`src/rtl/switch_pkg.sv`:
```
// Shared switch types: descriptor layout, scheduler states and WRR helpers.
package switch_pkg;

  localparam int ADDR_LENTH = 12;
  localparam int BLK_NUM_W  = 4;
  localparam int NUM_PRIO   = 4;
  localparam int PRIO_W     = 2;
  localparam int WEIGHT_W   = 4;
  localparam int DROP_CNT_W = 16;

  typedef struct packed {
    logic                  drop;
    logic [BLK_NUM_W-1:0]  blocknum;
    logic [ADDR_LENTH-1:0] addr;
  } desc_t;

  typedef enum logic [1:0] {
    ST_IDLE,
    ST_SELECT,
    ST_SERVE
  } wrr_state_e;

  // A zero weight would starve the queue forever, so it is promoted to one.
  function automatic logic [WEIGHT_W-1:0] eff_weight(input logic [WEIGHT_W-1:0] w);
    return (w == '0) ? WEIGHT_W'(1) : w;
  endfunction

endpackage

```
`src/rtl/pkt_wrr_sched_if.sv`:
```
// Enqueue (from switch fabric) and descriptor-issue (to packet-read) channels.
interface pkt_wrr_sched_if;

  logic [switch_pkg::ADDR_LENTH-1:0] iEnqAddr;
  logic [switch_pkg::BLK_NUM_W-1:0]  iEnqBlockNum;
  logic [switch_pkg::PRIO_W-1:0]     iEnqPrio;
  logic                              iEnqVld;
  logic                              oEnqRdy;

  logic [switch_pkg::ADDR_LENTH-1:0] oPktFirAddr;
  logic [switch_pkg::BLK_NUM_W-1:0]  oPktBlockNum;
  logic                              oPktDrop;
  logic                              oPktFirAddrVld;
  logic                              iPktFirAddrRdy;

  modport master (
    output iEnqAddr, iEnqBlockNum, iEnqPrio, iEnqVld, iPktFirAddrRdy,
    input  oEnqRdy, oPktFirAddr, oPktBlockNum, oPktDrop, oPktFirAddrVld
  );

  modport slave (
    input  iEnqAddr, iEnqBlockNum, iEnqPrio, iEnqVld, iPktFirAddrRdy,
    output oEnqRdy, oPktFirAddr, oPktBlockNum, oPktDrop, oPktFirAddrVld
  );

endinterface

```
`src/rtl/desc_fifo.sv`:
```
// Synchronous descriptor FIFO, depth 2**DEPTH_LOG2; never overwrites when full.
module desc_fifo
  import switch_pkg::*;
#(
  parameter int DEPTH_LOG2 = 3
) (
  input  logic                  clk,
  input  logic                  rst_n,
  input  logic                  push_i,
  input  desc_t                 din_i,
  input  logic                  pop_i,
  output desc_t                 head_o,
  output logic [DEPTH_LOG2:0]   count_o,
  output logic                  full_o,
  output logic                  empty_o
);

  localparam int DEPTH = 2 ** DEPTH_LOG2;
  localparam int CNT_W = DEPTH_LOG2 + 1;
  localparam logic [CNT_W-1:0] FULL_CNT = CNT_W'(DEPTH);

  desc_t                 mem [DEPTH];
  logic [DEPTH_LOG2-1:0] wr_ptr_q, rd_ptr_q;
  logic [CNT_W-1:0]      count_q;
  logic                  do_push, do_pop;

  assign full_o  = (count_q == FULL_CNT);
  assign empty_o = (count_q == '0);
  assign count_o = count_q;
  assign head_o  = mem[rd_ptr_q];

  assign do_push = push_i && !full_o;
  assign do_pop  = pop_i && !empty_o;

  // NOTE: storage is deliberately not reset; count and pointers alone define which entries are valid.
  always_ff @(posedge clk) begin
    if (do_push) mem[wr_ptr_q] <= din_i;
  end

  // NOTE: sequential state uses <= so every flop samples pre-edge values regardless of statement order.
  always_ff @(posedge clk or negedge rst_n) begin
    if (!rst_n) begin
      wr_ptr_q <= '0;
      rd_ptr_q <= '0;
      count_q  <= '0;
    end else begin
      if (do_push) wr_ptr_q <= wr_ptr_q + 1'b1;
      if (do_pop)  rd_ptr_q <= rd_ptr_q + 1'b1;
      case ({do_push, do_pop})
        2'b10:   count_q <= count_q + 1'b1;
        2'b01:   count_q <= count_q - 1'b1;
        default: count_q <= count_q;
      endcase
    end
  end

endmodule

```
`src/rtl/pkt_wrr_sched.sv`:
```
// Per-egress-port descriptor scheduler: four priority FIFOs, congestion drop marking,
// weighted round robin selection and a single-entry output register towards packet-read.
module pkt_wrr_sched
  import switch_pkg::*;
#(
  parameter int QDEPTH_LOG2 = 3,
  parameter int DROP_THRESH = 6
) (
  input  logic                  iClk,
  input  logic                  iRst_n,
  pkt_wrr_sched_if.slave        bus,
  input  logic [WEIGHT_W-1:0]   iWeight0,
  input  logic [WEIGHT_W-1:0]   iWeight1,
  input  logic [WEIGHT_W-1:0]   iWeight2,
  input  logic [WEIGHT_W-1:0]   iWeight3,
  output logic [NUM_PRIO-1:0]   oQueueEmpty,
  output logic [DROP_CNT_W-1:0] oDropCnt
);

  localparam int CNT_W = QDEPTH_LOG2 + 1;
  localparam logic [CNT_W-1:0] DROP_LVL = CNT_W'(DROP_THRESH);

  desc_t                fifo_head [NUM_PRIO];
  logic [CNT_W-1:0]     fifo_cnt  [NUM_PRIO];
  logic [NUM_PRIO-1:0]  fifo_full, fifo_empty, fifo_push, fifo_pop;
  logic [WEIGHT_W-1:0]  weight    [NUM_PRIO];

  logic                 enq_fire, enq_drop;
  desc_t                enq_desc;

  wrr_state_e           state_q, state_d;
  logic [PRIO_W-1:0]    cur_q, cur_d, sel;
  logic [WEIGHT_W-1:0]  credit_q, credit_d, credit_base;
  logic                 sel_vld, fresh, serve_ok, load;

  desc_t                out_q;
  logic                 out_vld_q;
  logic [DROP_CNT_W-1:0] drop_cnt_q;

  assign weight[0] = iWeight0;
  assign weight[1] = iWeight1;
  assign weight[2] = iWeight2;
  assign weight[3] = iWeight3;

  // Enqueue side: drop marking looks at occupancy before this cycle's push/pop.
  assign bus.oEnqRdy = !fifo_full[bus.iEnqPrio];
  assign enq_fire    = bus.iEnqVld && bus.oEnqRdy;
  assign enq_drop    = (fifo_cnt[bus.iEnqPrio] >= DROP_LVL);
  assign enq_desc    = '{drop: enq_drop, blocknum: bus.iEnqBlockNum, addr: bus.iEnqAddr};

  always_comb begin
    fifo_push = '0;
    fifo_push[bus.iEnqPrio] = enq_fire;
  end

  for (genvar g = 0; g < NUM_PRIO; g++) begin : g_queue
    desc_fifo #(
      .DEPTH_LOG2 (QDEPTH_LOG2)
    ) u_fifo (
      .clk     (iClk),
      .rst_n   (iRst_n),
      .push_i  (fifo_push[g]),
      .din_i   (enq_desc),
      .pop_i   (fifo_pop[g]),
      .head_o  (fifo_head[g]),
      .count_o (fifo_cnt[g]),
      .full_o  (fifo_full[g]),
      .empty_o (fifo_empty[g])
    );
  end

  // The SELECT scan is resolved combinationally so a selection can pop in the same cycle,
  // which keeps idle-to-valid latency at two cycles and allows back-to-back issue.
  always_comb begin
    // NOTE: every variable gets a default before any branch so no latch is inferred.
    sel_vld  = 1'b0;
    sel      = cur_q;
    fresh    = 1'b0;
    state_d  = state_q;
    cur_d    = cur_q;
    credit_d = credit_q;
    fifo_pop = '0;

    serve_ok = (state_q == ST_SERVE) && (credit_q != '0) && !fifo_empty[cur_q];

    if (serve_ok) begin
      sel_vld = 1'b1;
    end else begin
      // Scan cur+1, cur+2, ... with cur itself last so a lone queue is re-selected.
      for (int i = 1; i <= NUM_PRIO; i++) begin
        if (!sel_vld && !fifo_empty[cur_q + PRIO_W'(i)]) begin
          sel_vld = 1'b1;
          fresh   = 1'b1;
          sel     = cur_q + PRIO_W'(i);
        end
      end
    end

    credit_base    = fresh ? eff_weight(weight[sel]) : credit_q;
    load           = sel_vld && (!out_vld_q || bus.iPktFirAddrRdy);
    fifo_pop[sel]  = load;

    if (load) begin
      cur_d    = sel;
      credit_d = credit_base - 1'b1;
      state_d  = (credit_d == '0) ? ST_SELECT : ST_SERVE;
    end else if (fresh) begin
      // Stalled output: commit the choice now so weights are sampled at selection time.
      cur_d    = sel;
      credit_d = credit_base;
      state_d  = ST_SERVE;
    end else if (!sel_vld) begin
      state_d  = ST_IDLE;
    end
  end

  always_ff @(posedge iClk or negedge iRst_n) begin
    if (!iRst_n) begin
      state_q  <= ST_IDLE;
      cur_q    <= '0;
      credit_q <= '0;
    end else begin
      state_q  <= state_d;
      cur_q    <= cur_d;
      credit_q <= credit_d;
    end
  end

  // Output register holds steady while valid and not ready; reloads on the firing cycle.
  always_ff @(posedge iClk or negedge iRst_n) begin
    if (!iRst_n) begin
      out_q     <= '0;
      out_vld_q <= 1'b0;
    end else if (load) begin
      out_q     <= fifo_head[sel];
      out_vld_q <= 1'b1;
    end else if (bus.iPktFirAddrRdy) begin
      out_vld_q <= 1'b0;
    end
  end

  always_ff @(posedge iClk or negedge iRst_n) begin
    if (!iRst_n) begin
      drop_cnt_q <= '0;
    end else if (enq_fire && enq_drop && (drop_cnt_q != '1)) begin
      drop_cnt_q <= drop_cnt_q + 1'b1;
    end
  end

  assign bus.oPktFirAddr    = out_q.addr;
  assign bus.oPktBlockNum   = out_q.blocknum;
  assign bus.oPktDrop       = out_q.drop;
  assign bus.oPktFirAddrVld = out_vld_q;
  assign oQueueEmpty        = fifo_empty;
  assign oDropCnt           = drop_cnt_q;

endmodule
```
`src/flat_wrapper.sv`:
```
// flat-port wrapper written by rule: the top's interface ports become plain ports
module pkt_wrr_sched_flat import switch_pkg::*;
#(
  parameter int QDEPTH_LOG2 = 3,
  parameter int DROP_THRESH = 6
)
  (iClk, iRst_n, iWeight0, iWeight1, iWeight2, iWeight3, oQueueEmpty, oDropCnt, bus_iEnqAddr, bus_iEnqBlockNum, bus_iEnqPrio, bus_iEnqVld, bus_iPktFirAddrRdy, bus_oEnqRdy, bus_oPktFirAddr, bus_oPktBlockNum, bus_oPktDrop, bus_oPktFirAddrVld);
  pkt_wrr_sched_if bus_i ();
  input  logic iClk;
  input  logic iRst_n;
  input  logic [WEIGHT_W-1:0] iWeight0;
  input  logic [WEIGHT_W-1:0] iWeight1;
  input  logic [WEIGHT_W-1:0] iWeight2;
  input  logic [WEIGHT_W-1:0] iWeight3;
  output logic [NUM_PRIO-1:0] oQueueEmpty;
  output logic [DROP_CNT_W-1:0] oDropCnt;
  input wire logic [$bits(bus_i.iEnqAddr)-1:0] bus_iEnqAddr;
  input wire logic [$bits(bus_i.iEnqBlockNum)-1:0] bus_iEnqBlockNum;
  input wire logic [$bits(bus_i.iEnqPrio)-1:0] bus_iEnqPrio;
  input wire logic [$bits(bus_i.iEnqVld)-1:0] bus_iEnqVld;
  input wire logic [$bits(bus_i.iPktFirAddrRdy)-1:0] bus_iPktFirAddrRdy;
  output wire logic [$bits(bus_i.oEnqRdy)-1:0] bus_oEnqRdy;
  output wire logic [$bits(bus_i.oPktFirAddr)-1:0] bus_oPktFirAddr;
  output wire logic [$bits(bus_i.oPktBlockNum)-1:0] bus_oPktBlockNum;
  output wire logic [$bits(bus_i.oPktDrop)-1:0] bus_oPktDrop;
  output wire logic [$bits(bus_i.oPktFirAddrVld)-1:0] bus_oPktFirAddrVld;
  assign bus_i.iEnqAddr = bus_iEnqAddr;
  assign bus_i.iEnqBlockNum = bus_iEnqBlockNum;
  assign bus_i.iEnqPrio = bus_iEnqPrio;
  assign bus_i.iEnqVld = bus_iEnqVld;
  assign bus_i.iPktFirAddrRdy = bus_iPktFirAddrRdy;
  assign bus_oEnqRdy = bus_i.oEnqRdy;
  assign bus_oPktFirAddr = bus_i.oPktFirAddr;
  assign bus_oPktBlockNum = bus_i.oPktBlockNum;
  assign bus_oPktDrop = bus_i.oPktDrop;
  assign bus_oPktFirAddrVld = bus_i.oPktFirAddrVld;
  pkt_wrr_sched #(.QDEPTH_LOG2(QDEPTH_LOG2), .DROP_THRESH(DROP_THRESH)) u_core (.iClk(iClk), .iRst_n(iRst_n), .bus(bus_i), .iWeight0(iWeight0), .iWeight1(iWeight1), .iWeight2(iWeight2), .iWeight3(iWeight3), .oQueueEmpty(oQueueEmpty), .oDropCnt(oDropCnt));
endmodule
```
`config.mk`:
```
export PLATFORM = asap7
export DESIGN_NAME = pkt_wrr_sched_flat
export DESIGN_NICKNAME = d
export VERILOG_FILES = /design/src/rtl/switch_pkg.sv /design/src/rtl/pkt_wrr_sched_if.sv /design/src/rtl/desc_fifo.sv /design/src/rtl/pkt_wrr_sched.sv /design/src/flat_wrapper.sv
export SDC_FILE = /design/constraint.sdc
export NUM_CORES = 1
export LEC_CHECK = 0
export BUFFER_PORTS_ARGS = -buffer_cell BUFx2_ASAP7_75t_R
export CAP_MARGIN = 20
export CORE_UTILIZATION = 55
export CORNER = WC
export CTS_CLUSTER_SIZE = 12
export DETAILED_ROUTE_END_ITERATION = 16
export PLACE_DENSITY = 0.73
export SYNTH_ARGS = -nofsm -noshare
export SYNTH_HDL_FRONTEND = slang
export SYNTH_HIERARCHICAL = 1
export SYNTH_MINIMUM_KEEP_SIZE = 0
export SYNTH_SLANG_ARGS = --single-unit
```
`constraint.sdc`:
```
# times in ps, capacitances in fF
create_clock -name iClk -period 1080 [get_ports iClk]
set_input_delay 0 -clock iClk [delete_from_list [all_inputs] [get_ports iClk]]
set_output_delay 0 -clock iClk [all_outputs]
set_load 2 [all_outputs]
```
== After elaboration in Yosys (flattened, before gate mapping) ==
Memory sizes are Yosys's and may differ from the RTL's.
Index checks and enable logic that the tools add are counted.

* Register bits: 82
* Bits in writable memories: 544
* Input bits: 38
* Output and inout bits: 39
* Logic and storage cells: 188
* Memories: 4

* Add/sub/neg operators: 21
* Order comparisons: 11
* Equal/unequal tests: 15
* Muxes and demuxes: 64
* Bitwise operators: 4
* Reductions and logical operators: 49

{| class="wikitable"
|+ Memories
! memory !! depth !! width !! rd ports !! clocked after Yosys merged registers in !! write ports !! line !! text
|-
| u_core.g_queue[0].u_fifo.mem || 8 || 17 || 1 || 0 || 1 || desc_fifo.sv:22 || <nowiki>desc_t mem [DEPTH];</nowiki>
|-
| u_core.g_queue[1].u_fifo.mem || 8 || 17 || 1 || 0 || 1 || desc_fifo.sv:22 ||
|-
| u_core.g_queue[2].u_fifo.mem || 8 || 17 || 1 || 0 || 1 || desc_fifo.sv:22 ||
|-
| u_core.g_queue[3].u_fifo.mem || 8 || 17 || 1 || 0 || 1 || desc_fifo.sv:22 ||
|}

{| class="wikitable"
|+ Operators by type and width
! kind !! count
|-
| $bmux 17 s2 || 1
|-
| $mux 17 || 2
|-
| $mux 4 || 8
|-
| $pmux 4 s2 || 4
|-
| $mux 1 || 29
|-
| $add 3x1->3 const B || 8
|-
| $logic_not 4->1 || 6
|-
| $mux 2 || 11
|-
| $sub 4x1->4 const B || 5
|-
| $logic_and 1x1->1 || 19
|-
| $lt 2x3->1 const B || 6
|-
| $add 16x1->16 const B || 1
|-
| $add 4x1->4 const B || 4
|-
| $bmux 4 s2 || 2
|-
| $eq 4x4->1 const B || 4
|-
| $logic_not 1->1 || 16
|-
| $ne 16x16->1 const B || 1
|-
| $reduce_bool 2->1 || 6
|-
| $bmux 1 s2 || 5
|-
| $eq 2x2->1 const B || 5
|-
| $and 4x4->4 || 2
|-
| $eq 2x1->1 const B || 4
|-
| $ge 3x3->1 const B || 2
|-
| $not 2->3 || 2
|-
| 8 further kinds || 11
|}

== Depth between registers and ports, before layout ==
Gate-level depths: netlist of run 1.

* Word-level depth: 29
* Gate-level depth with buffers: 19
* Depth with buffers taken out: 16

== By module ==
Netlist of run 1, hierarchy kept.

{| class="wikitable"
|+ By module, submodules not included
! module !! times used !! cells an instance !! area an instance (um^2) !! sequential area each (um^2)
|-
| desc_fifo (u_core.g_queue[1].u_fifo ...) || 2 || 768 || 101.360 || 43.448
|-
| desc_fifo (u_core.g_queue[2].u_fifo) || 1 || 788 || 105.530 || 43.448
|-
| desc_fifo (u_core.g_queue[0].u_fifo) || 1 || 770 || 100.325 || 43.448
|-
| pkt_wrr_sched || 1 || 363 || 46.627 || 15.921
|}

== Least setup slack after synthesis of run 1 ==
Ideal clock, no wire load.

* Path kind: reg2reg
* From: register u_core.g_queue[1].u_fifo.count_q[2]
* To: register u_core.g_queue[2].u_fifo.count_q[2]
* Setup time: 34.1 ps
* Arrival: 833.6 ps
* Data required time: 1045.9 ps
* Setup slack: 212.3 ps
* Stages on the path, launching flop included: 19
* Path buffers: 3
* Clock period less this slack: 867.7 ps
* Path through: DFFASRHQNx1 NAND3x2 NOR2x1 NAND2x1 OA211x2 OA21x2 BUFx6f OR3x1 NAND2x2 INVx2 BUFx6f AND3x1 OA211x2 BUFx2 FAx1 INVx1 OA211x2 AO22x1 XNOR2x2

* Longest elaborated chain between the ends: 25
* Elaborated cells between the ends (all ways): 51
* Those cells by class: order compare: 2; eq/ne: 3; mux: 26; bitwise: 2; reduce/logical: 18

{| class="wikitable"
|+ RTL lines
! what !! line !! text
|-
| start: declaration || desc_fifo.sv:24 || <nowiki>logic [CNT_W-1:0] count_q;</nowiki>
|-
| start signal: assignment || desc_fifo.sv:50 || <nowiki>2'b10: count_q <= count_q + 1'b1;</nowiki>
|-
| start signal: assignment || desc_fifo.sv:51 || <nowiki>2'b01: count_q <= count_q - 1'b1;</nowiki>
|-
| start signal: assignment || desc_fifo.sv:52 || <nowiki>default: count_q <= count_q;</nowiki>
|-
| $logic_not 4->1 (*) || desc_fifo.sv:28 || <nowiki>assign empty_o = (count_q == '0);</nowiki>
|-
| via oQueueEmpty[1] || flat_wrapper.sv:15 || <nowiki>output logic [NUM_PRIO-1:0] oQueueEmpty;</nowiki>
|-
| $bmux 1 s2 || pkt_wrr_sched.sv:91 || <nowiki>if (!sel_vld && !fifo_empty[cur_q + PRIO_W'(i)]) begin</nowiki>
|-
| $mux 1 (implied by the code) || pkt_wrr_sched.sv:91 ||
|-
| $mux 1 || pkt_wrr_sched.sv:91 ||
|-
| $mux 1 || pkt_wrr_sched.sv:86 || <nowiki>if (serve_ok) begin</nowiki>
|-
| $logic_not 1->1 || pkt_wrr_sched.sv:91 ||
|-
| $logic_and 1x1->1 || pkt_wrr_sched.sv:91 ||
|-
| [11 not listed] || n/a ||
|-
| $logic_and 1x1->1 (implied by the code) || pkt_wrr_sched.sv:101 || <nowiki>fifo_pop[sel] = load;</nowiki>
|-
| $mux 1 (implied by the code) || pkt_wrr_sched.sv:101 ||
|-
| $demux 1 s2 || pkt_wrr_sched.sv:101 ||
|-
| $and 4x4->4 (no source line) (*) || n/a ||
|-
| via u_core.fifo_pop[2] || pkt_wrr_sched.sv:25 || <nowiki>logic [NUM_PRIO-1:0] fifo_full, fifo_empty, fifo_push, fifo_pop;</nowiki>
|-
| $logic_and 1x1->1 (*) || desc_fifo.sv:33 || <nowiki>assign do_pop = pop_i && !empty_o;</nowiki>
|-
| $eq 2x1->1 / $eq 2x2->1 (equally long branches) || desc_fifo.sv:49 || <nowiki>case ({do_push, do_pop})</nowiki>
|-
| $pmux 4 s2 / $reduce_bool 2->1 (equally long branches) || n/a ||
|-
| end signal: assignment || desc_fifo.sv:50 ||
|-
| end signal: assignment || desc_fifo.sv:51 ||
|-
| end signal: assignment || desc_fifo.sv:52 ||
|-
| end: declaration || desc_fifo.sv:24 ||
|}

The timed path passes the listed nets; every way through them passes the cells marked *. The select of a mux whose other input is x is not followed.
A chain may end at the register's enable or synchronous reset.

== Final worst setup path of run 1 ==
* From: register u_core.g_queue[2].u_fifo.count_q[3]
* To: register u_core.g_queue[2].u_fifo.count_q[2]

* Longest elaborated chain between the ends: 25
* Elaborated cells between the ends (all ways): 53
* Those cells by class: order compare: 2; eq/ne: 3; mux: 26; bitwise: 2; reduce/logical: 20

{| class="wikitable"
|+ RTL lines
! what !! line
|-
| $logic_not 4->1 (*) || desc_fifo.sv:28
|-
| $bmux 1 s2 || pkt_wrr_sched.sv:91
|-
| $mux 1 (implied by the code) || pkt_wrr_sched.sv:91
|-
| $mux 1 || pkt_wrr_sched.sv:91
|-
| $mux 1 || pkt_wrr_sched.sv:86
|-
| $logic_not 1->1 || pkt_wrr_sched.sv:91
|-
| $logic_and 1x1->1 || pkt_wrr_sched.sv:91
|-
| $mux 1 || pkt_wrr_sched.sv:91
|-
| [10 not listed] || n/a
|-
| $logic_and 1x1->1 (implied by the code) || pkt_wrr_sched.sv:101
|-
| $mux 1 (implied by the code) || pkt_wrr_sched.sv:101
|-
| $demux 1 s2 || pkt_wrr_sched.sv:101
|-
| $and 4x4->4 (no source line) (*) || n/a
|-
| via u_core.fifo_pop[2] || pkt_wrr_sched.sv:25
|-
| $logic_and 1x1->1 (*) || desc_fifo.sv:33
|-
| $eq 2x1->1 / $eq 2x2->1 (equally long branches) || desc_fifo.sv:49
|-
| $pmux 4 s2 / $reduce_bool 2->1 (equally long branches) || n/a
|}

Marks and branches as above.

==> key figures, run 1 <==
Global route
  – Remaining Overflow, GRT: 0
  – Gr usage total: 12.5%
  – First-pass GRT wire length: 15000 um
  – Number of global-route vias before repair: 27500
  – Largest net degree at the start of global routing: 88

Job
  – MaxCap Viol Count: 0

Synthesis
  – Synth top area cells: DFFHQNx1 35%, AO21x1 7.3%, NOR2x1 7.1%
  – Prevailing post-synth register cell: DFFHQNx1
  – Cells after synthesis: 3457
  – Synthesized flop and latch total: 626
  – Post-synthesis cell area: 455 um^2
  – Top post-synthesis cells by count: 544 x DFFHQNx1, 381 x AO21x1, 371 x NOR2x1
  – Most common cell in the netlist: DFFHQNx1
  – Fraction of registers with async set/reset: 13.1%
  – Largest area contributor in the netlist: DFFHQNx1
  – Synth top area share: 34.8%
  – Distinct cells, synth: 47
  – Seq/Total Area, Yosys: 41.7%
  – Post-Synthesis Mean Instance Area: 0.132 um^2
  – Yosys warns: 37

Placed design
  – Placed wire-length estimate: 6380 um
  – Dpl cells: 3669
  – PortBufs: 76
  – Placed inst area: 448 um^2
  – Placer Congestion: 0.605

Clocking
  – CTS tree: built
  – H-tree Lvls: 2
  – Clock buffer depth: 3
  – Count of hold-fix buffers inserted at cts: 106
  – Post-CTS Setup Inserts: 0
  – Root buf cell: BUFx8
  – Clk sink count: 626
  – Clock transition at path regs: 19 ps
  – Worst-Skew Late Latency: 153 ps
  – CTS buffer count: 58

Final layout
  – Fillers: 4132
  – Final Non-Filler Cells: 3856
  – NumNets Final: 3612
  – Synthesis-to-layout area growth: 4.66%
  – Finished Cell Area: 476 um^2
  – ANT cells: 0
  – Layout cell share with drive strength beyond 1: 31.1%

Setup path
  – CP arrival: 1117 ps
  – Endpoint type of the worst setup path: flip-flop
  – Crit path cell chain: AND4x1 > INVx1 > OA211x2 > OA21x2 > OR3x1 > NAND2x2 > INVx2 > AND3x1 > OA211x2 > FAx1 > INVx1 > OA211x2 > AO22x1 > XNOR2x2
  – Worst R2R Setup Slack: 80 ps
  – Most used cell, CP: OA211x2
  – Reg2reg start: u_core/g_queue[2].u_fifo/count_o[3]
  – Worst-case reg-to-reg path depth: 14
  – Critical R2R Capture: u_core/g_queue[2].u_fifo/count_o[2]
  – CP Max Fanout: 22
  – Worst stage delay on the critical path: 141 ps
  – Crit path kind: reg2reg
  – Critical Path RT: 1198 ps
  – CP Launch Type: flip-flop
  – Kind of cell adding the most delay to the critical path: simple AND/OR/NAND/NOR gates
  – Slowest CP cell: DFFASRHQNx1
  – CP Buf/Inv Count: 3

Routing
  – Final wirelength: 10000 um
  – Wire per inst: 2.59 um
  – Initial drt markers: 835
  – Vias/cell: 7.98
  – Antenna-violating nets left: 0
  – Drt pass-1 iters: 4
  – DRC viols: 0
  – Via Count: 30800

Timing
  – Least-Margin Pin Slew: 272 ps
  – Period utilization: 92.6%
  – Final min period: 1000 ps
  – Maximum clock frequency: 1000 MHz
  – Final Hold Fails: 0
  – Slew Viols, Final: 0
  – Slew headroom: 15.0%
  – RSZ-0062 raised after global routing: false
  – Final setup fails: 0
  – Hold WS: 7.84 ps
  – Setup_tns: 0 ps
  – Clock Skews: 19.6 ps

Power and ir drop
  – Maximum VDD drop: 0.00291 V
  – Leak: 5.01 uW
  – Pwr/cell area: 6900 nW/um^2
  – Total Power Consumption: 3290 uW

Hold path
  – Hold path start: iWeight0[1]
  – Hold Path End: u_core/credit_q[1]
  – Hold Path Depth: 5
  – Hold crit path type: in2reg

Outcome
  – Status: completed

Die
  – Die height: 30.8 um
  – Die area: 947 um^2
  – Io pins: 77
  – Starting Density: 55.4%
  – Die extent in x: 30.8 um
  – Core Area: 822 um^2
  – Cell Rows: 106
[layout by cell type (no fill, tap or decap), drive strengths merged, types with 2 or more instances in the layout]
master and count:
XNOR2 40, OA21 185, AO221 4, NAND2 309
TIEHI 82, AO22 2, FA 4, BUF 319
OR2 72, DFFASRHQN 82, CKINVDC 2, OAI21 93
AOI211 3, INV 306, OR5 7, AO222 17
NOR2 371, DFFHQN 544, AND3 67, AO32 3
AOI21 107, AO21 578, AND4 24, NAND3 5
AND2 38, OA211 217, OR3 88, OR4 15
[worst register-to-register path, stage delays in order, from the launching register on]
cell and delay (ps):
DFFASRHQNx1 141, AND4x1 104, INVx1 31, OA211x2 57
OA21x2 62, OR3x1 73, NAND2x2 81, INVx2 71
AND3x1 66, OA211x2 76, FAx1 43, INVx1 21
OA211x2 54, AO22x1 43, XNOR2x2 44
[per-stage QoR]
stage	utilization (%)	setup slack, ps
after floorplan	-	212
after global placement	54.5	136
after detailed placement	54.5	107
after CTS	57.9	102
after global routing	57.9	56.9
final	57.9	80.2
[final cells by class]
cell class	instances	area, um^2	area share [%]
timing repair buffer	243	18.4	3.86
clock buffer	76	19.2	4.03
sequential	626	190	39.8
clock inverter	4	0.991	0.208
inverter	304	13.4	2.82
tie	82	3.59	0.753
tap	266	7.76	1.63
multi-input combinational	2255	223	46.9
[power by group]
group,internal (uW),switching [uW],total (uW)
Clock,294,205,499
Combinational,846,709,1560
Sequential,1020,211,1230
Total,2160,1120,3290
[kinds of logic after synthesis]
family,count (synthesis),synth area share (%)
XOR/XNOR,40,1.41
flip-flops,626,41.7
AND/OR/NAND/NOR,998,19.7
other,5,0.0480
AO/OA/AOI/OAI,1213,27.8
adder cells (fa/ha/maj),4,0.179
buffers and inverters,571,9.21
[per-layer routing]
| metal | wire length, um | GRT usage, % | share of wire (%) |
|---|---|---|---|
| M7 | 0 | 0 | 0 |
| M6 | 0 | 0 | 0 |
| M5 | 219 | 2.15 | 2.2 |
| M4 | 994 | 2.47 | 9.9 |
| M3 | 5120 | 27.1 | 51 |
| M2 | 3670 | 28.8 | 37 |
[sequential cells by signal (all words and copies together) (netlist names), 2 cells and up]
name / count
u_core/g_queue.u_fifo/wr_ptr_q: 12
u_core/oDropCnt: 16
u_core/g_queue.u_fifo/count_o: 16
u_core/bus.oPktFirAddr: 12
u_core/cur_q: 2
u_core/bus.oPktBlockNum: 4
u_core/state_q: 2
u_core/g_queue.u_fifo/mem: 544
u_core/g_queue.u_fifo/rd_ptr_q: 12
u_core/credit_q: 4
[worst max path at each step]
| stage | endpoint | cells after the start | startpoint |
|---|---|---|---|
| detailed placement | u_core/g_queue[2].u_fifo/count_o[2] | 14 | u_core/g_queue[2].u_fifo/count_o[3] |
| global route | u_core/g_queue[2].u_fifo/count_o[2] | 14 | u_core/g_queue[2].u_fifo/count_o[3] |
| CTS | u_core/g_queue[2].u_fifo/count_o[2] | 14 | u_core/g_queue[2].u_fifo/count_o[3] |
| finish | u_core/g_queue[2].u_fifo/count_o[2] | 14 | u_core/g_queue[2].u_fifo/count_o[3] |
| global placement | u_core/g_queue[2].u_fifo/count_o[2] | 14 | u_core/g_queue[2].u_fifo/count_o[3] |
| floorplan | u_core/g_queue[2].u_fifo/count_o[2] | 18 | u_core/g_queue[1].u_fifo/count_o[2] |
Power figures use the tool's default switching activity.
==> run 2, diff against run 1 <==
--- a/config.mk
+++ b/config.mk
@@ -7,11 +7,11 @@
 export LEC_CHECK = 0
 export BUFFER_PORTS_ARGS = -buffer_cell BUFx2_ASAP7_75t_R
 export CAP_MARGIN = 20
-export CORE_UTILIZATION = 55
+export CORE_UTILIZATION = 60
 export CORNER = WC
 export CTS_CLUSTER_SIZE = 12
 export DETAILED_ROUTE_END_ITERATION = 16
-export PLACE_DENSITY = 0.73
+export PLACE_DENSITY = 0.78
 export SYNTH_ARGS = -nofsm -noshare
 export SYNTH_HDL_FRONTEND = slang
 export SYNTH_HIERARCHICAL = 1
==> run 2 against run 1 <==
Net effect:
- register-to-register slack got worse by 15 ps
- routed wire length up 0.81%
- combinational power hardly changed
- utilization is 5.6 points higher
- clock power rose by 1%
- worst setup slack worse by 15 ps
- clock-buffer cell count up 3
- largest cell class unchanged
==> key figures, run 2 (synthesis gave the netlist of run 1 again) <==
Outcome
  – Status: completed

Placed design
  – PortBufs: 76
  – Placed wire-length estimate: 6230 um
  – Placer Congestion: 0.585

Timing
  – Final min period: 1015 ps
  – Hold WS: 4.86 ps
  – Clock Skews: 23.6 ps
  – Slew headroom: 13.7%
  – Final Hold Fails: 0
  – Least-Margin Pin Slew: 276 ps
  – Final setup fails: 0
  – RSZ-0062 raised after global routing: false
  – Maximum clock frequency: 985 MHz
  – Setup_tns: 0 ps
  – Slew Viols, Final: 0
  – Period utilization: 94.0%

Final layout
  – Fillers: 3736
  – Layout cell share with drive strength beyond 1: 31.0%
  – Most common library cell in the layout ignoring fill and taps: DFFHQNx1
  – Max reg flops: 544
  – NumNets Final: 3608
  – Synthesis-to-layout area growth: 4.62%
  – Register area: 190 um^2
  – Multi-input logic area: 223 um^2
  – ANT cells: 0
  – Most frequent cells in the layout: 544 x DFFHQNx1, 381 x AO21x1, 371 x NOR2x1
  – Most flops, register: u_core/g_queue.u_fifo/mem

Clocking
  – Post-CTS Setup Inserts: 0
  – Worst-Skew Late Latency: 159 ps
  – Clk sink count: 626
  – Clock transition at path regs: 19 ps
  – Root buf cell: BUFx8
  – H-tree Lvls: 2
  – CTS tree: built
  – CTS buffer count: 58
  – Count of hold-fix buffers inserted at cts: 110
  – Clock buffer depth: 3

Die
  – Die extent in x: 29.5 um
  – Die area: 873 um^2
  – Die height: 29.5 um
  – Cell Rows: 101
  – Core Area: 750 um^2
  – Io pins: 77
  – Starting Density: 60.7%

Setup path
  – Endpoint type of the worst setup path: flip-flop
  – Crit path kind: reg2reg
  – Slowest CP cell: DFFASRHQNx1
  – Crit path cell chain: AND4x1 > INVx1 > OA211x2 > OA21x2 > OR3x1 > NAND2x2 > INVx2 > AND3x1 > OA211x2 > FAx1 > INVx1 > OA211x2 > AO22x1 > XNOR2x2
  – CP arrival: 1123 ps
  – Critical Path RT: 1188 ps
  – Kind of cell adding the most delay to the critical path: simple AND/OR/NAND/NOR gates
  – CP Buf/Inv Count: 3
  – CP Launch Type: flip-flop
  – CP Max Fanout: 22
  – Most used cell, CP: OA211x2
  – Worst stage delay on the critical path: 143 ps

Global route
  – First-pass GRT wire length: 15000 um
  – Gr usage total: 13.6%
  – Remaining Overflow, GRT: 0
  – Largest net degree at the start of global routing: 86
  – Number of global-route vias before repair: 27400

Routing
  – Wire per inst: 2.62 um
  – Drt pass-1 iters: 4
  – WL M3: 5110 um
  – Final wirelength: 10100 um
  – DRC viols: 0
  – Via Count: 31000
  – M4 routed wirelength: 1190 um
  – Initial drt markers: 819
  – DRT M2 WL: 3520 um
  – Vias/cell: 8.08
  – Antenna-violating nets left: 0

Power and ir drop
  – Leak: 5.01 uW
  – Maximum VDD drop: 0.00360 V
  – Pwr/cell area: 6920 nW/um^2

Job
  – MaxCap Viol Count: 0

Hold path
  – Hold crit path type: in2reg
run 2: where the power goes:
group / switching [uW] / internal, uW / total, uW
clock: 205 / 300 / 505
sequential: 221 / 1020 / 1240
combinational: 703 / 842 / 1550
run 2: per-layer routing:
metal  GRT usage (%)  part of all wire, %
M2              31.0                   35
M3              29.1                   51
M4              3.17                   12
M5              2.58                  2.6
M6                 0                    0
M7                 0                    0
run 2: final timing paths:
path	from	end	slack, ps	cells past startpoint
setup reg to reg	u_core/g_queue[2].u_fifo/count_o[3]	u_core/g_queue[2].u_fifo/count_o[2]	65	14
min in group asynchronous	iRst_n	u_core/bus.oPktFirAddr[5]	7	7
hold / removal	bus_iEnqBlockNum[3]	u_core/g_queue[1].u_fifo/mem[7][15]	5	5
setup / recovery	u_core/g_queue[2].u_fifo/count_o[3]	u_core/g_queue[2].u_fifo/count_o[2]	65	14
hold reg to reg	u_core/oDropCnt[15]	u_core/oDropCnt[15]	90	1
max in group asynchronous	iRst_n	u_core/g_queue[3].u_fifo/rd_ptr_q[1]	901	8
run 2: worst min-delay path: cells and delay by family:
family          cells  cell delay [ps]
buf+inv             4              135
compound gates      1               46
run 2: metrics by stage:
stage                     total power [uW]  util [%]  cells  instance area [um^2]  worst slack [ps]
after floorplan                       2600         -   3534                   459               212
after global placement                2730      59.7   3649                   447               139
after detailed placement              2760      59.7   3649                   447               107
after CTS                             3280      63.5   3841                   476              90.9
after global routing                  3390      63.5   3841                   476              44.1
final                                 3290      63.5   3841                   476              64.9
run 2: layout make-up:
type                    count  share of cell area, %
multi-input cells        2255                   46.9
clock buffers              79                   4.13
well taps                 253                   1.55
inverters                 304                   2.82
tie cells                  82                  0.753
clock inverters             3                  0.227
flip-flops and latches    626                   39.8
repair buffers            239                   3.78
==> run 3, diff against run 2 <==
--- a/config.mk
+++ b/config.mk
@@ -5,8 +5,8 @@
 export SDC_FILE = /design/constraint.sdc
 export NUM_CORES = 1
 export LEC_CHECK = 0
-export BUFFER_PORTS_ARGS = -buffer_cell BUFx2_ASAP7_75t_R
-export CAP_MARGIN = 20
+export BUFFER_PORTS_ARGS = -buffer_cell BUFx4_ASAP7_75t_R
+export CAP_MARGIN = 10
 export CORE_UTILIZATION = 60
 export CORNER = WC
 export CTS_CLUSTER_SIZE = 12
==> run 3 against run 2 <==
Net effect:
- the run now ends with hold timing unresolved
- clock skew fell by 2.4 ps
- utilization fell by 0.24 points
- die area is the same
- sequential share of layout area increased by 0.15 points
- clock-buffer cell count down 5
- via count down 2.3%
- clock power fell by 0.8%
- design area fell by 0.38%
==> key figures, run 3 (synthesis gave the netlist of run 1 again) <==
Outcome
  – Status: complete, but fails checks
  – Violated checks: hold timing

Die
  – Die extent in x: 29.5 um
  – Starting Density: 60.7%
  – Io pins: 77
  – Core Area: 750 um^2
  – Die height: 29.5 um
  – Die area: 873 um^2
  – Cell Rows: 101

Timing
  – Setup_tns: 0 ps
  – Clock Skews: 21.2 ps
  – Final min period: 1001 ps
  – Setup ws final: 79.3 ps
  – Final Hold Fails: 2
  – RSZ-0062 raised after global routing: false
  – Slew Viols, Final: 0
  – Slew headroom: 16.6%
  – Maximum clock frequency: 999 MHz
  – Final setup fails: 0
  – Least-Margin Pin Slew: 267 ps
  – Period utilization: 92.7%
  – Hold WS: -5.24 ps

Power and ir drop
  – Total Power Consumption: 3290 uW
  – Pwr/cell area: 6930 nW/um^2
  – Leak: 5.02 uW
  – Maximum VDD drop: 0.00331 V

Setup path
  – Critical Path RT: 1190 ps
  – CP Max Fanout: 22
  – CP Launch Type: flip-flop
  – Crit path kind: reg2reg
  – Endpoint type of the worst setup path: flip-flop
  – CP arrival: 1111 ps

Clocking
  – CTS buffer count: 58
  – Worst-Skew Late Latency: 156 ps
  – CTS tree: built
  – Post-CTS Setup Inserts: 0
  – H-tree Lvls: 2
  – Root buf cell: BUFx8
  – Count of hold-fix buffers inserted at cts: 66
  – Clock buffer depth: 3
  – Clk sink count: 626
  – Clock transition at path regs: 20 ps

Final layout
  – Most frequent cells in the layout: 544 x DFFHQNx1, 381 x AO21x1, 371 x NOR2x1
  – Most flops, register: u_core/g_queue.u_fifo/mem
  – Max reg flops: 544
  – Layout cell share with drive strength beyond 1: 29.9%
  – Most common library cell in the layout ignoring fill and taps: DFFHQNx1
  – Final design utilization: 63.3%
  – NumNets Final: 3554
  – ANT cells: 0
  – Synthesis-to-layout area growth: 4.22%

Global route
  – Remaining Overflow, GRT: 0
  – Largest net degree at the start of global routing: 88
  – Number of global-route vias before repair: 27400
  – First-pass GRT wire length: 14700 um
  – Gr usage total: 13.1%

Routing
  – Via Count: 30300
  – Antenna-violating nets left: 0
  – Wire per inst: 2.54 um
  – DRT M2 WL: 3410 um
  – WL M3: 4850 um
  – M4 routed wirelength: 1060 um
  – Drt pass-1 iters: 5
  – Initial drt markers: 779
  – Vias/cell: 8.02
  – Final wirelength: 9610 um
  – DRC viols: 0

Placed design
  – Placed wire-length estimate: 6070 um
  – Pre-CTS WS: 113 ps
  – Placer Congestion: 0.599
  – PortBufs: 76

Hold path
  – Hold crit path type: in2async

Job
  – MaxCap Viol Count: 0
-- run 3: cell count changes in the layout (fill, tap and decap cells not counted) --
cell and delta:
BUFx4 +75, BUFx6f +1, BUFx2 -130, BUFx3 -4
BUFx16f -1, CKINVDCx20 +1
-- run 3: layout make-up --
cell class	instances	area, um^2
tap	253	7.38
tie	82	3.59
inverter	304	13.4
fill	3600	275
timing repair buffer	185	16.3
multi-input combinational	2255	223
sequential	626	190
clock buffer	74	19.0
clock inverter	4	1.63
-- run 3: metrics by stage --
| step | area, um^2 | instances | hold slack (ps) |
|---|---|---|---|
| 2_1_floorplan | 459 | 3534 | -28.2 |
| 3_3_place_gp | 449 | 3639 | 30.7 |
| 3_5_place_dp | 449 | 3639 | 31.6 |
| 4_1_cts | 474 | 3783 | 0.682 |
| 5_1_grt | 474 | 3783 | 1.50 |
| 6_report | 474 | 3783 | -5.24 |
-- run 3: routing by layer --
metal | track usage (%) | vias up
M1 | - | 11600
M2 | 30.3 | 16700
M3 | 27.7 | 1863
M4 | 2.83 | 202
M5 | 2.75 | 2
M6 | 0 | 0
M7 | 0.00641 | -
-- run 3: worst max-delay path, cell delays in order (launching register included) --
cell         delay, ps
DFFASRHQNx1        128
INVx1               51
NOR2x1              57
NAND2x1             28
OA211x2             65
OA21x2              61
OR3x1               71
NAND2x2             78
INVx2               65
AND3x1              64
OA211x2             75
FAx1                43
INVx1               25
OA211x2             56
AO22x1              42
XNOR2x2             44
-- run 3: power breakdown --
group          total, uW  leakage, uW  switching [uW]  internal (uW)
Clock                501        0.424             206            295
Combinational       1550         2.63             701            845
Sequential          1240         1.97             216           1020
Total               3290         5.02            1120           2160
-- run 3: final timing paths --
path                                                     start                                   end  slack [ps]  cells past startpoint
max                        u_core/g_queue[1].u_fifo/count_o[3]   u_core/g_queue[2].u_fifo/count_o[2]          79                     15
min                                                     iRst_n                    u_core/oDropCnt[3]          -5                      6
max reg2reg                u_core/g_queue[1].u_fifo/count_o[3]   u_core/g_queue[2].u_fifo/count_o[2]          79                     15
min reg2reg                                u_core/oDropCnt[15]                   u_core/oDropCnt[15]          91                      1
max in group asynchronous                               iRst_n  u_core/g_queue[0].u_fifo/wr_ptr_q[2]        1008                      6
min in group iClk                                  iWeight2[0]                    u_core/credit_q[0]           7                      6
